**config.mk**
```make
export PLATFORM = asap7
export DESIGN_NAME = td4_program_encoder
export DESIGN_NICKNAME = d
export VERILOG_FILES = /design/src/rtl/td4_pkg.sv /design/src/rtl/td4_opcode_encode.sv /design/src/rtl/td4_program_encoder.sv
export SDC_FILE = /design/constraint.sdc
export NUM_CORES = 1
export LEC_CHECK = 0
export ABC_AREA = 0
export BUFFER_PORTS_ARGS = -buffer_cell BUFx4_ASAP7_75t_R
export CAP_MARGIN = 15
export CORE_ASPECT_RATIO = 0.5
export CORE_MARGIN = 0.75
export CORE_UTILIZATION = 40
export CORNER = TC
export DETAILED_ROUTE_END_ITERATION = 10
export PLACE_DENSITY = 0.66
export REMOVE_ABC_BUFFERS = 1
export SLEW_MARGIN = 20
export SYNTH_ARGS = -nofsm -noshare
export SYNTH_HDL_FRONTEND = slang
export SYNTH_SLANG_ARGS = --single-unit
```
**constraint.sdc**
```tcl
# times in ps, capacitances in fF
create_clock -name clk -period 880 [get_ports clk]
set_clock_uncertainty 20 [all_clocks]
set_input_delay 176 -clock clk [delete_from_list [all_inputs] [get_ports clk]]
set_output_delay 176 -clock clk [all_outputs]
set_load 1 [all_outputs]
```
**src/rtl/td4_pkg.sv**
```systemverilog
// Shared TD4 definitions used by the program encoder, its opcode sub-module
// and anything else that has to agree with the instruction decoder.
//   - mnem_t    : symbolic mnemonic codes accepted from the loader link
//   - OP_*      : 4-bit opcodes exactly as the decoder expects them
//   - ERR_*     : err_code values reported by the encoder
//   - state_t   : encoder FSM state encoding
//   - imm_field : selects the immediate nibble that goes into a word
package td4_pkg;

   typedef enum logic [3:0] {
      MNEM_ADD_A_IM = 4'd0,
      MNEM_MOV_A_B  = 4'd1,
      MNEM_IN_A     = 4'd2,
      MNEM_MOV_A_IM = 4'd3,
      MNEM_MOV_B_A  = 4'd4,
      MNEM_ADD_B_IM = 4'd5,
      MNEM_IN_B     = 4'd6,
      MNEM_MOV_B_IM = 4'd7,
      MNEM_OUT_B    = 4'd8,
      MNEM_OUT_IM   = 4'd9,
      MNEM_JNC_IM   = 4'd10,
      MNEM_JMP_IM   = 4'd11
   } mnem_t;

   localparam logic [3:0] OP_ADD_A_IM = 4'b0000;
   localparam logic [3:0] OP_MOV_A_B  = 4'b0001;
   localparam logic [3:0] OP_IN_A     = 4'b0010;
   localparam logic [3:0] OP_MOV_A_IM = 4'b0011;
   localparam logic [3:0] OP_MOV_B_A  = 4'b0100;
   localparam logic [3:0] OP_ADD_B_IM = 4'b0101;
   localparam logic [3:0] OP_IN_B     = 4'b0110;
   localparam logic [3:0] OP_MOV_B_IM = 4'b0111;
   localparam logic [3:0] OP_OUT_B    = 4'b1001;
   localparam logic [3:0] OP_OUT_IM   = 4'b1011;
   localparam logic [3:0] OP_JNC_IM   = 4'b1110;
   localparam logic [3:0] OP_JMP_IM   = 4'b1111;

   localparam logic [1:0] ERR_NONE     = 2'b00;
   localparam logic [1:0] ERR_BAD_MNEM = 2'b01;
   localparam logic [1:0] ERR_OVERFLOW = 2'b10;

   typedef enum logic [2:0] {
      ST_IDLE = 3'd0,
      ST_LOAD = 3'd1,
      ST_PAD  = 3'd2,
      ST_DONE = 3'd3,
      ST_ERR  = 3'd4
   } state_t;

   // Register-only instructions carry no operand; the decoder ignores the
   // low nibble for them, but we write 0000 so program images are canonical.
   function automatic logic [3:0] imm_field(input mnem_t m, input logic [3:0] imm);
      case (m)
         MNEM_MOV_A_B, MNEM_IN_A, MNEM_MOV_B_A, MNEM_IN_B, MNEM_OUT_B: return 4'h0;
         default: return imm;
      endcase
   endfunction

endpackage

```
**src/rtl/td4_opcode_encode.sv**
```systemverilog
// Combinational TD4 instruction encoder: mnemonic + immediate -> 8-bit word.
// Ports:
//   mnem    in  4  mnemonic code (td4_pkg::mnem_t values 0..11 are legal)
//   imm     in  4  immediate operand
//   word    out 8  {opcode, imm field}; 8'h00 when the mnemonic is invalid
//   invalid out 1  mnemonic code 12..15
module td4_opcode_encode
   import td4_pkg::*;
(
   input  logic [3:0] mnem,
   input  logic [3:0] imm,
   output logic [7:0] word,
   output logic       invalid
);

   logic [3:0] opcode;

   always_comb begin
      opcode  = OP_ADD_A_IM;
      invalid = 1'b0;
      case (mnem_t'(mnem))
         MNEM_ADD_A_IM: opcode = OP_ADD_A_IM;
         MNEM_MOV_A_B:  opcode = OP_MOV_A_B;
         MNEM_IN_A:     opcode = OP_IN_A;
         MNEM_MOV_A_IM: opcode = OP_MOV_A_IM;
         MNEM_MOV_B_A:  opcode = OP_MOV_B_A;
         MNEM_ADD_B_IM: opcode = OP_ADD_B_IM;
         MNEM_IN_B:     opcode = OP_IN_B;
         MNEM_MOV_B_IM: opcode = OP_MOV_B_IM;
         MNEM_OUT_B:    opcode = OP_OUT_B;
         MNEM_OUT_IM:   opcode = OP_OUT_IM;
         MNEM_JNC_IM:   opcode = OP_JNC_IM;
         MNEM_JMP_IM:   opcode = OP_JMP_IM;
         default:       invalid = 1'b1;
      endcase
      word = invalid ? 8'h00 : {opcode, imm_field(mnem_t'(mnem), imm)};
   end

endmodule

```
**src/rtl/td4_program_encoder.sv**
```systemverilog
// Loads a TD4 program: accepts symbolic instruction beats from a loader link,
// encodes them and writes them sequentially into the 16-word program memory.
// Parameters:
//   PAD_EN   fill the addresses after the last instruction with PAD_WORD
//   PAD_WORD fill word (8'h00 = ADD A,0, a NOP)
// Ports:
//   clk, rst            clock, synchronous active-high reset
//   start               begin/restart a session at address 0 (wins over beats)
//   in_valid/in_ready   beat handshake; in_ready = LOAD & ~start
//   mnem, imm, last     instruction beat payload
//   mem_we/addr/wdata   program-memory write port (one-cycle strobe)
//   busy, done          status levels (LOAD|PAD, DONE)
//   err_code            00 none, 01 bad mnemonic, 10 overflow
//   count               instruction words written this session (pad excluded)
module td4_program_encoder
   import td4_pkg::*;
#(
   parameter bit         PAD_EN   = 1'b1,
   parameter logic [7:0] PAD_WORD = 8'h00
) (
   input  logic       clk,
   input  logic       rst,
   input  logic       start,
   input  logic       in_valid,
   output logic       in_ready,
   input  logic [3:0] mnem,
   input  logic [3:0] imm,
   input  logic       last,
   output logic       mem_we,
   output logic [3:0] mem_addr,
   output logic [7:0] mem_wdata,
   output logic       busy,
   output logic       done,
   output logic [1:0] err_code,
   output logic [4:0] count
);

   state_t     state_reg;
   logic [3:0] addr_reg;        // next address to be written
   logic [4:0] count_reg;
   logic [1:0] err_reg;
   logic       mem_we_reg;
   logic [3:0] mem_addr_reg;
   logic [7:0] mem_wdata_reg;
   logic       busy_reg;
   logic       done_reg;

   logic [7:0] enc_word;
   logic       enc_invalid;
   logic       beat_accept;

   td4_opcode_encode u_encode (
      .mnem    (mnem),
      .imm     (imm),
      .word    (enc_word),
      .invalid (enc_invalid)
   );

   // The only combinational output: start suppresses acceptance so a
   // restart never consumes a beat belonging to the aborted session.
   assign in_ready    = (state_reg == ST_LOAD) && !start;
   assign beat_accept = in_valid && in_ready;

   always_ff @(posedge clk) begin
      if (rst) begin
         state_reg     <= ST_IDLE;
         addr_reg      <= 4'h0;
         count_reg     <= 5'd0;
         err_reg       <= ERR_NONE;
         mem_we_reg    <= 1'b0;
         mem_addr_reg  <= 4'h0;
         mem_wdata_reg <= 8'h00;
         busy_reg      <= 1'b0;
         done_reg      <= 1'b0;
      end else begin
         mem_we_reg <= 1'b0;
         if (start) begin
            // Restart from any state; words already written stay in memory.
            state_reg <= ST_LOAD;
            addr_reg  <= 4'h0;
            count_reg <= 5'd0;
            err_reg   <= ERR_NONE;
            busy_reg  <= 1'b1;
            done_reg  <= 1'b0;
         end else begin
            case (state_reg)
               ST_LOAD: begin
                  if (beat_accept) begin
                     if (enc_invalid) begin
                        state_reg <= ST_ERR;
                        err_reg   <= ERR_BAD_MNEM;
                        busy_reg  <= 1'b0;
                     end else begin
                        mem_we_reg    <= 1'b1;
                        mem_addr_reg  <= addr_reg;
                        mem_wdata_reg <= enc_word;
                        count_reg     <= count_reg + 5'd1;
                        if (addr_reg == 4'hF) begin
                           // Memory full: a missing last flag means the host
                           // sent (or intended) more than 16 instructions.
                           state_reg <= ST_DONE;
                           busy_reg  <= 1'b0;
                           done_reg  <= 1'b1;
                           err_reg   <= last ? ERR_NONE : ERR_OVERFLOW;
                        end else begin
                           addr_reg <= addr_reg + 4'h1;
                           if (last) begin
                              if (PAD_EN) begin
                                 state_reg <= ST_PAD;
                              end else begin
                                 state_reg <= ST_DONE;
                                 busy_reg  <= 1'b0;
                                 done_reg  <= 1'b1;
                              end
                           end
                        end
                     end
                  end
               end
               ST_PAD: begin
                  mem_we_reg    <= 1'b1;
                  mem_addr_reg  <= addr_reg;
                  mem_wdata_reg <= PAD_WORD;
                  if (addr_reg == 4'hF) begin
                     state_reg <= ST_DONE;
                     busy_reg  <= 1'b0;
                     done_reg  <= 1'b1;
                  end else begin
                     addr_reg <= addr_reg + 4'h1;
                  end
               end
               default: begin
                  // IDLE, DONE and ERR wait for start.
               end
            endcase
         end
      end
   end

   assign mem_we    = mem_we_reg;
   assign mem_addr  = mem_addr_reg;
   assign mem_wdata = mem_wdata_reg;
   assign busy      = busy_reg;
   assign done      = done_reg;
   assign err_code  = err_reg;
   assign count     = count_reg;

endmodule

```
==> run summary, run 1 <==
SETUP PATH
------------------------------------------------------------------------------
CP max stage cell ...............................................        BUFx4
Crit path launch ................................................        start
Beginning of the worst register-to-register path ................ state_reg[1]
Endpoint of the worst setup timing path .........................     in_ready
CP top delay family ............................................. buffers and inverters
Arrival time of the worst setup path ............................       286 ps
Peak per-stage delay on the critical path .......................        30 ps
Crit. path cell count ...........................................            4
Biggest fanout along the worst timing path ......................           11
Required time of the critical path ..............................       684 ps
Critical path capture point type ................................ primary output
R2r endpoint .................................................... mem_wdata[5]
Worst setup path category ....................................... primary input to primary output
Critical path cell sequence ..................................... BUFx4 -> INVx1 -> AND2x2 -> BUFx4
Crit path top cell by count .....................................        BUFx4
R2R depth .......................................................            5
Setup crit start kind ........................................... primary input
Buffers and inverters on the worst path .........................            3
Register-to-register setup slack ................................       522 ps

LOGIC SYNTHESIS
------------------------------------------------------------------------------
Area share of fa/ha/maj cells after synthesis ...................           0%
Post-Synthesis Mean Instance Area ...............................  0.1230 um^2
Xor and xnor fraction of the mapped netlist area ................           0%
Post-synthesis cell type with the largest combined area .........     DFFHQNx1
Sequential-to-total area share from yosys stat ..................       37.37%
Post-synth top area share .......................................       37.37%
Synth unique cells ..............................................           32
Combinational family with the most area after synthesis ......... simple AND/OR/NAND/NOR gates
Netlist area before placement ...................................   22.63 um^2
Top cells by area, synth ........................................ DFFHQNx1 37%, INVx1 6.4%, OA211x2 5.2%
Fraction of the mapped netlist area in simple logic gates .......       26.68%
Synthesis-stage register bit count ..............................           29
Number of warnings issued by yosys ..............................            1
Mapped Cells ....................................................          184
Compound-gate portion of the synthesized area ...................       25.64%

DIE
------------------------------------------------------------------------------
Total die area ..................................................   82.74 um^2
Site row count ..................................................           19
Overall die width ...............................................     12.14 um
CORE AREA .......................................................   54.30 um^2
Number of I/O pins ..............................................           36
Die span in y ...................................................     6.818 um
Initial core utilization ........................................       41.68%

GRT
------------------------------------------------------------------------------
Remaining global-route overflow .................................            0
Global routing usage summed across all routing layers ...........       6.933%
Global-route wire length before repair ..........................       726 um
M3 layer usage reported by global route .........................       14.20%
M2 Usage GRT ....................................................       14.12%
Largest net degree at the start of global routing ...............           16
Busiest grt layer ...............................................           M3
Global-route M4 utilization .....................................       2.633%
Vias in the first global route ..................................        1,744

STA
------------------------------------------------------------------------------
Max_slew headroom ...............................................       42.65%
Setup TNS .......................................................         0 ps
Final setup violation count .....................................            0
Actual transition at the worst max-transition pin ...............     183.5 ps
Clock period minus final worst setup slack ......................     482.4 ps
Fin crit share ..................................................       54.82%
Fin. Hold Viols .................................................            0
Highest clock rate ..............................................    2.073 GHz
Setup repair after global routing missed its margin .............           no
Number of max-slew violations in the final report ...............            0

PLACEMENT
------------------------------------------------------------------------------
Placed cell areas ...............................................   26.51 um^2
Global placer's final weighted congestion .......................       0.5361
Port Buf Inserts ................................................           35
Estimated wirelength of the detail-placed design ................     322.6 um

FINISH
------------------------------------------------------------------------------
Fill count ......................................................          297
Number of flip-flops in the largest register ....................            8
Commonest non-fill, non-tap cell in the layout ..................        BUFx4
Footprint of the multi-input gates ..............................   11.84 um^2
Post-route standard cell area excluding fillers .................   27.72 um^2
Count of antenna diodes in the layout ...........................            0
Commonest cells after routing, fill and taps aside .............. 35 x BUFx4, 33 x INVx1, 29 x DFFHQNx1
Layout area overhead ............................................       22.49%
Final-stage net count ...........................................          231
Utilization after layout ........................................       51.05%
Area used by sequential logic in the layout .....................   8.456 um^2
Layout cell share with drive strength beyond 1 ..................       35.62%

CLOCKING
------------------------------------------------------------------------------
Clock net sink count ............................................           29
CTS clock-pin slew for the worst setup and hold paths ...........        31 ps
Number of buffers on the longest clock path .....................            2
H-tree level count ..............................................            2
Clock latency at the later pin of the worst-skew pair ...........        51 ps
Count of instances resized after the clock tree is built ........            0
Clock buffers created by TritonCTS ..............................            5
Root Buffer Master ..............................................        BUFx2
Setup Fix Bufs, Post-CTS ........................................            0
Hold buffers post-CTS ...........................................            0
CTS tree ........................................................         done

POWER
------------------------------------------------------------------------------
Leakage power summed over all cells .............................     27.52 nW
Power density over the cells .................................... 3353 mW/mm^2
Peak supply drop ................................................   0.001692 V
Total power consumption of the routed design ....................     92.93 uW

DETAILED ROUTING
------------------------------------------------------------------------------
Vias/cell .......................................................        6.825
Avg WL per Cell .................................................     1.685 um
Total wirelength of the detailed-routed design ..................       433 um
Total via count after detailed routing ..........................        1,754
1st-iter DRT viols ..............................................           49
DRC errors left .................................................            0
Count of nets left with antenna violations after detail routing .            0
Number of iterations in the first detailed-routing pass .........            4

HOLD PATH
------------------------------------------------------------------------------
Beginning of the worst hold path ................................     count[4]
Type of the most critical hold path ............................. register to register

STATUS
------------------------------------------------------------------------------
Outcome ......................................................... finished, final reports clean

JOB
------------------------------------------------------------------------------
Max Cap Violations ..............................................            0

per-layer routing:
layer | vias to the layer above | wire (um)
M5 | 0 | 20
M6 | 0 | 0
M7 | - | 0
M3 | 94 | 205
M2 | 928 | 178
M4 | 27 | 28
M1 | 705 | -
kinds of logic after synthesis:
kind of cell | after synthesis
simple gates | 63
buf+inv | 42
compound gates | 50
flops | 29
cells in the mapped netlist:
master,number
INVx1,33
DFFHQNx1,29
AO21x1,13
NAND2x1,12
OA211x2,10
OR3x1,10
NOR2x1,9
AND3x1,7
OA21x2,7
OR4x1,7
AND2x2,6
OAI21x1,5
AND4x1,4
AO32x2,4
AOI21x1,4
BUFx2,3
BUFx4f,3
OR2x2,3
AOI211x1,2
AND4x2,1
AND5x1,1
AND5x2,1
AO211x2,1
AO221x1,1
AO22x1,1
AO31x2,1
AO32x1,1
BUFx3,1
BUFx6f,1
INVx4,1
NAND3x1,1
OR5x1,1
layout make-up:
cell class / instances / area share, %
Clock buffer: 8 / 4.366
Inverter: 34 / 5.523
Multi-Input combinational cell: 113 / 42.71
Sequential cell: 29 / 30.51
Tap cell: 38 / 3.998
Timing Repair Buffer: 35 / 12.89
worst reg2reg max path: stages, from the launching register on:
cell and delay (ps):
DFFHQNx1 84, INVx4 20, OR4x1 55, AOI211x1 91
AND4x1 55, OA21x2 22
how the worst min path moves through the flow:
stage                  endpoint  slack, ps  cells past startpoint
CTS                 err_code[1]         47                      2
global placement       count[4]         45                      3
global route        err_code[1]         49                      2
floorplan           err_code[1]         45                      2
detailed placement  err_code[1]         47                      2
finish                 count[4]         47                      3
stage by stage:
| stage | instances | setup WS [ps] | hold WS, ps |
|---|---|---|---|
| 3_3_place_gp | 249 | 399.7 | 45.34 |
| 6_report | 257 | 397.6 | 46.71 |
| 3_5_place_dp | 249 | 397.9 | 47.31 |
| 5_1_grt | 257 | 394.0 | 48.77 |
| 4_1_cts | 257 | 397.9 | 46.86 |
| 2_1_floorplan | 176 | 456.2 | 44.55 |
where the power goes:
part,switching [mW],internal [mW]
combinational,0.00547,0.00530
clock,0.0151,0.0265
sequential,0.000717,0.0398
Power figures use the tool's default switching activity.
==> run 2: changes to the inputs <==
- clock period: 880 -> 510 ps (I/O delays scaled with it)
==> run summary, run 2 (synthesized netlist as in run 1, its figures left out) <==
STATUS
------------------------------------------------------------------------------
Outcome ......................................................... finished, final reports clean

STA
------------------------------------------------------------------------------
Highest clock rate ..............................................    2.725 GHz
Setup repair after global routing missed its margin .............           no
Fin. Hold Viols .................................................            0
Max_slew headroom ...............................................       71.92%
Clock period minus final worst setup slack ......................     367.0 ps
Final setup violation count .....................................            0
Actual transition at the worst max-transition pin ...............     89.85 ps
Fin crit share ..................................................       71.95%
Number of max-slew violations in the final report ...............            0
Setup TNS .......................................................         0 ps

POWER
------------------------------------------------------------------------------
Peak supply drop ................................................   0.001995 V
Leakage power summed over all cells .............................     26.96 nW
Power density over the cells .................................... 5007 mW/mm^2
Total power consumption of the routed design ....................     137.2 uW

GRT
------------------------------------------------------------------------------
Remaining global-route overflow .................................            0
Vias in the first global route ..................................        1,621
Global-route wire length before repair ..........................       680 um
Largest net degree at the start of global routing ...............           16
Global routing usage summed across all routing layers ...........       6.520%

SETUP PATH
------------------------------------------------------------------------------
Arrival time of the worst setup path ............................       245 ps
Critical path capture point type ................................ primary output
Worst setup path category ....................................... register to primary output
Required time of the critical path ..............................       388 ps
Setup crit start kind ...........................................     register
Biggest fanout along the worst timing path ......................            7

FINISH
------------------------------------------------------------------------------
Commonest cells after routing, fill and taps aside .............. 35 x BUFx4, 33 x INVx1, 29 x DFFHQNx1
Post-route standard cell area excluding fillers .................   27.40 um^2
Layout cell share with drive strength beyond 1 ..................       35.91%
Fill count ......................................................          293
Non-filler cells, final .........................................          258
Final-stage net count ...........................................          232
Layout area overhead ............................................       21.07%
Commonest non-fill, non-tap cell in the layout ..................        BUFx4
Number of flip-flops in the largest register ....................            8
Count of antenna diodes in the layout ...........................            0

CLOCKING
------------------------------------------------------------------------------
H-tree level count ..............................................            2
Clock buffers created by TritonCTS ..............................            5
Count of instances resized after the clock tree is built ........            0
CTS tree ........................................................         done
Root Buffer Master ..............................................        BUFx2
CTS clock-pin slew for the worst setup and hold paths ...........        29 ps
Number of buffers on the longest clock path .....................            2
Hold buffers post-CTS ...........................................            0
Clock latency at the later pin of the worst-skew pair ...........        49 ps
Clock net sink count ............................................           29
Setup Fix Bufs, Post-CTS ........................................            0

DETAILED ROUTING
------------------------------------------------------------------------------
Total via count after detailed routing ..........................        1,731
Total wirelength of the detailed-routed design ..................       409 um
Count of nets left with antenna violations after detail routing .            0
Avg WL per Cell .................................................     1.585 um
Vias/cell .......................................................        6.709
1st-iter DRT viols ..............................................           46
DRC errors left .................................................            0
Number of iterations in the first detailed-routing pass .........            3

DIE
------------------------------------------------------------------------------
Initial core utilization ........................................       41.68%
CORE AREA .......................................................   54.30 um^2
Overall die width ...............................................     12.14 um
Number of I/O pins ..............................................           36
Die span in y ...................................................     6.818 um
Total die area ..................................................   82.74 um^2
Site row count ..................................................           19

PLACEMENT
------------------------------------------------------------------------------
Global placer's final weighted congestion .......................       0.5600
Number of placed instances with taps included ...................          250
Placed cell areas ...............................................   26.59 um^2
Port Buf Inserts ................................................           35
Estimated wirelength of the detail-placed design ................     310.9 um

JOB
------------------------------------------------------------------------------
Max Cap Violations ..............................................            0

HOLD PATH
------------------------------------------------------------------------------
Type of the most critical hold path ............................. register to register

==> run 2: cell types whose count changed in the layout (fill, tap and decap cells not counted), sizes merged <==
cell / previous run / this run
BUF: 43 / 44
==> run 2: cell type report <==
class                   count  area [um^2]  area share, %
repair buffers             36        3.660          13.36
well taps                  38        1.108          4.045
multi-input cells         113        11.84          43.21
clock buffers               8       0.8019          2.927
flip-flops and latches     29        8.456          30.87
inverters                  34        1.531          5.588
==> run 2: metrics by stage <==
stage | hold slack [ps] | setup slack [ps] | util (%)
6_report | 46.50 | 143.0 | 50.46
4_1_cts | 46.68 | 143.2 | 50.46
3_5_place_dp | 47.11 | 151.9 | 48.98
3_3_place_gp | 45.26 | 154.9 | 48.98
5_1_grt | 50.90 | 134.0 | 50.46
2_1_floorplan | 44.55 | 160.2 | -
==> run 2: worst paths after layout <==
kind	from	end	slack, ps	depth (start not counted)
max	state_reg[0]	in_ready	143	4
min	err_code[1]	err_code[1]	47	2
max reg2reg	state_reg[1]	mem_wdata[0]	191	5
min reg2reg	err_code[1]	err_code[1]	47	2
==> run 2: routing by layer <==
| metal | global-route usage (%) | vias up | wire (um) |
|---|---|---|---|
| M2 | 14.74 | 906 | 173 |
| M7 | 0 | - | 0 |
| M4 | 2.441 | 28 | 34 |
| M5 | 2.444 | 0 | 13 |
| M3 | 12.26 | 90 | 187 |
| M1 | - | 707 | - |
| M6 | 0 | 0 | 0 |
==> run 2: report_power, final <==
group	internal, mW	leakage (nW)	switching (mW)
sequential	0.0688	6.38	0.00124
combinational	0.00917	19.7	0.00934
clock	0.0252	0.921	0.0234
==> run 2: worst max-delay path, stage by stage (launching register included) <==
cell and delay (ps):
DFFHQNx1 75, INVx1 39, AND3x1 36, AND2x2 22
BUFx4 23
==> run 3: changes to the inputs <==
- ABC_AREA: 0 -> 1
- PLACE_DENSITY: 0.66 -> 0.65
- clock period: 510 -> 375 ps (I/O delays scaled with it)
==> run summary, run 3 <==
STATUS
------------------------------------------------------------------------------
Outcome ......................................................... finished, final reports clean

SETUP PATH
------------------------------------------------------------------------------
Required time of the critical path ..............................       280 ps
Register-to-register setup slack ................................        51 ps
Beginning of the worst register-to-register path ................ state_reg[2]
Biggest fanout along the worst timing path ......................            4
R2R depth .......................................................            4
Setup crit start kind ...........................................     register
Arrival time of the worst setup path ............................       236 ps
R2r endpoint ....................................................  mem_addr[3]
Critical path capture point type ................................ primary output
Worst setup path category ....................................... register to primary output

STA
------------------------------------------------------------------------------
Fin crit share ..................................................       88.31%
Setup repair after global routing missed its margin .............           no
Fin. Hold Viols .................................................            0
Number of max-slew violations in the final report ...............            0
Highest clock rate ..............................................    3.020 GHz
Clock period minus final worst setup slack ......................     331.2 ps
Setup TNS .......................................................         0 ps
Max_slew headroom ...............................................       62.59%
Final setup violation count .....................................            0
Actual transition at the worst max-transition pin ...............     119.7 ps

FINISH
------------------------------------------------------------------------------
Layout area overhead ............................................       18.11%
Count of antenna diodes in the layout ...........................            0
Number of flip-flops in the largest register ....................            8
Post-route standard cell area excluding fillers .................   32.32 um^2
Commonest non-fill, non-tap cell in the layout ..................        BUFx4
Final-stage net count ...........................................          273
Layout cell share with drive strength beyond 1 ..................       29.89%
Commonest cells after routing, fill and taps aside .............. 40 x BUFx4, 39 x INVx1, 33 x AOI21x1

DIE
------------------------------------------------------------------------------
Overall die width ...............................................     13.20 um
Site row count ..................................................           21
CORE AREA .......................................................   66.13 um^2
Number of I/O pins ..............................................           36
Die span in y ...................................................     7.349 um
Total die area ..................................................   96.98 um^2
Initial core utilization ........................................       41.38%

HOLD PATH
------------------------------------------------------------------------------
Type of the most critical hold path ............................. primary input to register
Hold Crit Endpoint .............................................. mem_wdata[0]
Instance count along the most critical hold path ................            2
Beginning of the worst hold path ................................          rst

JOB
------------------------------------------------------------------------------
Max Cap Violations ..............................................            0

POWER
------------------------------------------------------------------------------
Power share of the sequential group .............................        49.4%
Switching power total ...........................................     52.97 uW
Switching fraction of total power ...............................       27.85%
Combinational Power Share .......................................        15.9%
Peak supply drop ................................................   0.001721 V
Clock network fraction of total power ...........................        34.7%
Power density over the cells .................................... 5883 mW/mm^2
Internal power summed over all cells ............................     137.2 uW
Leakage power summed over all cells .............................     30.93 nW

PLACEMENT
------------------------------------------------------------------------------
Global placer's final weighted congestion .......................       0.5581
Estimated wirelength of the detail-placed design ................     374.1 um
Port Buf Inserts ................................................           35
Placed cell areas ...............................................   31.55 um^2

CLOCKING
------------------------------------------------------------------------------
CTS tree ........................................................         done
Setup Fix Bufs, Post-CTS ........................................            0
Hold buffers post-CTS ...........................................            0
Number of buffers on the longest clock path .....................            2
Count of instances resized after the clock tree is built ........            0
Clock net sink count ............................................           29
H-tree level count ..............................................            2
CTS clock-pin slew for the worst setup and hold paths ...........        20 ps
Root Buffer Master ..............................................        BUFx4
Clock buffers created by TritonCTS ..............................            5
Clock latency at the later pin of the worst-skew pair ...........        54 ps

GRT
------------------------------------------------------------------------------
Remaining global-route overflow .................................            0
Largest net degree at the start of global routing ...............           13
Global routing usage summed across all routing layers ...........       6.625%
Global-route wire length before repair ..........................       808 um
Vias in the first global route ..................................        1,843

DETAILED ROUTING
------------------------------------------------------------------------------
DRC errors left .................................................            0
1st-iter DRT viols ..............................................           42
Avg WL per Cell .................................................     1.488 um
Total via count after detailed routing ..........................        1,822
Number of iterations in the first detailed-routing pass .........            3
Vias/cell .......................................................        6.013
Count of nets left with antenna violations after detail routing .            0
Total wirelength of the detailed-routed design ..................       451 um

LOGIC SYNTHESIS
------------------------------------------------------------------------------
Most frequent cells after synthesis ............................. 39 x INVx1, 33 x AOI21x1, 31 x NAND2x1, 29 x DFFHQNx1, 24 x OAI21x1
Top cells by area, synth ........................................ DFFHQNx1 31%, AOI21x1 14%, OAI21x1 10%
Number of warnings issued by yosys ..............................            1
Post-synth top area share .......................................       30.90%
Post-Synthesis Mean Instance Area ...............................  0.1227 um^2
Sequential-to-total area share from yosys stat ..................       30.90%
Most common cell in the synthesized netlist .....................        INVx1
Netlist area before placement ...................................   27.37 um^2
Synth async-reset ratio .........................................           0%
Synth unique cells ..............................................           23
Synthesis-stage register bit count ..............................           29
Top FF cell, synth ..............................................     DFFHQNx1
Mapped Cells ....................................................          223
Post-synthesis cell type with the largest combined area .........     DFFHQNx1

## run 3: cell count changes after synthesis, moves of 6 or more
cell and change:
AOI21x1 +29, NAND2x1 +19, OAI21x1 +19, OR3x1 -9, AO21x1 -8, OA211x2 -8
NOR2x2 +7, OR4x1 -7, AND3x1 -6, INVx1 +6, OA21x2 -6
## run 3: worst max-delay path by stage
stage / cells after the start / endpoint / from
6_report: 4 / in_ready / state_reg[0]
5_1_grt: 4 / in_ready / state_reg[0]
4_1_cts: 4 / in_ready / state_reg[0]
3_5_place_dp: 4 / mem_addr[0] / state_reg[2]
3_3_place_gp: 4 / mem_addr[3] / state_reg[2]
2_1_floorplan: 6 / mem_addr[0] / state_reg[2]
## run 3: cell families (layout without fill, tap and decap cells)
group	count (synthesis)	after routing	synth area share [%]
simple gates	75	75	29.20
compound gates	65	65	27.12
buf+inv	49	87	9.856
flops	29	29	30.90
xor+xnor	5	5	2.930
## run 3: final cells by class
type,count,area (um^2)
tap,42,1.225
inverter,41,1.823
multi-input combinational,145,16.21
sequential,29,8.456
clock buffer,7,0.6998
timing repair buffer,38,3.835
clock inverter,1,0.07290
fill,357,33.81
## run 3: per-layer routing
layer,GRT usage (%),routed length (um),up-vias
M4,2.201,25,37
M3,12.68,204,63
M2,14.57,194,950
M6,0,0,0
M5,3.040,27,0
M7,0,0,-
M1,-,-,772
## run 3: power groups by stage
stage	sequential, mW	clock [mW]	combinational, mW
2_1_floorplan	0.0976	0	0.0202
3_3_place_gp	0.0976	0	0.0303
3_5_place_dp	0.0976	0	0.0305
4_1_cts	0.0939	0.0676	0.0306
5_1_grt	0.0938	0.0708	0.0320
6_report	0.0939	0.0660	0.0303
## run 3: critical path: stages (launching register included)
cell and delay, ps:
DFFHQNx1 78, INVx2 24, NAND3x2 25, NOR2x2 23, BUFx4 32
## run 3: metrics by stage
| step | worst slack [ps] | instances | util, % | hold slack [ps] | power (mW) |
|---|---|---|---|---|---|
| floorplan | 42.86 | 215 | - | 31.38 | 0.1178 |
| global placement | 53.73 | 295 | 47.71 | 33.37 | 0.1279 |
| detailed placement | 47.52 | 295 | 47.71 | 33.69 | 0.1281 |
| CTS | 42.60 | 303 | 48.88 | 28.75 | 0.1920 |
| global route | 33.30 | 303 | 48.88 | 28.41 | 0.1967 |
| finish | 43.84 | 303 | 48.88 | 29.70 | 0.1902 |
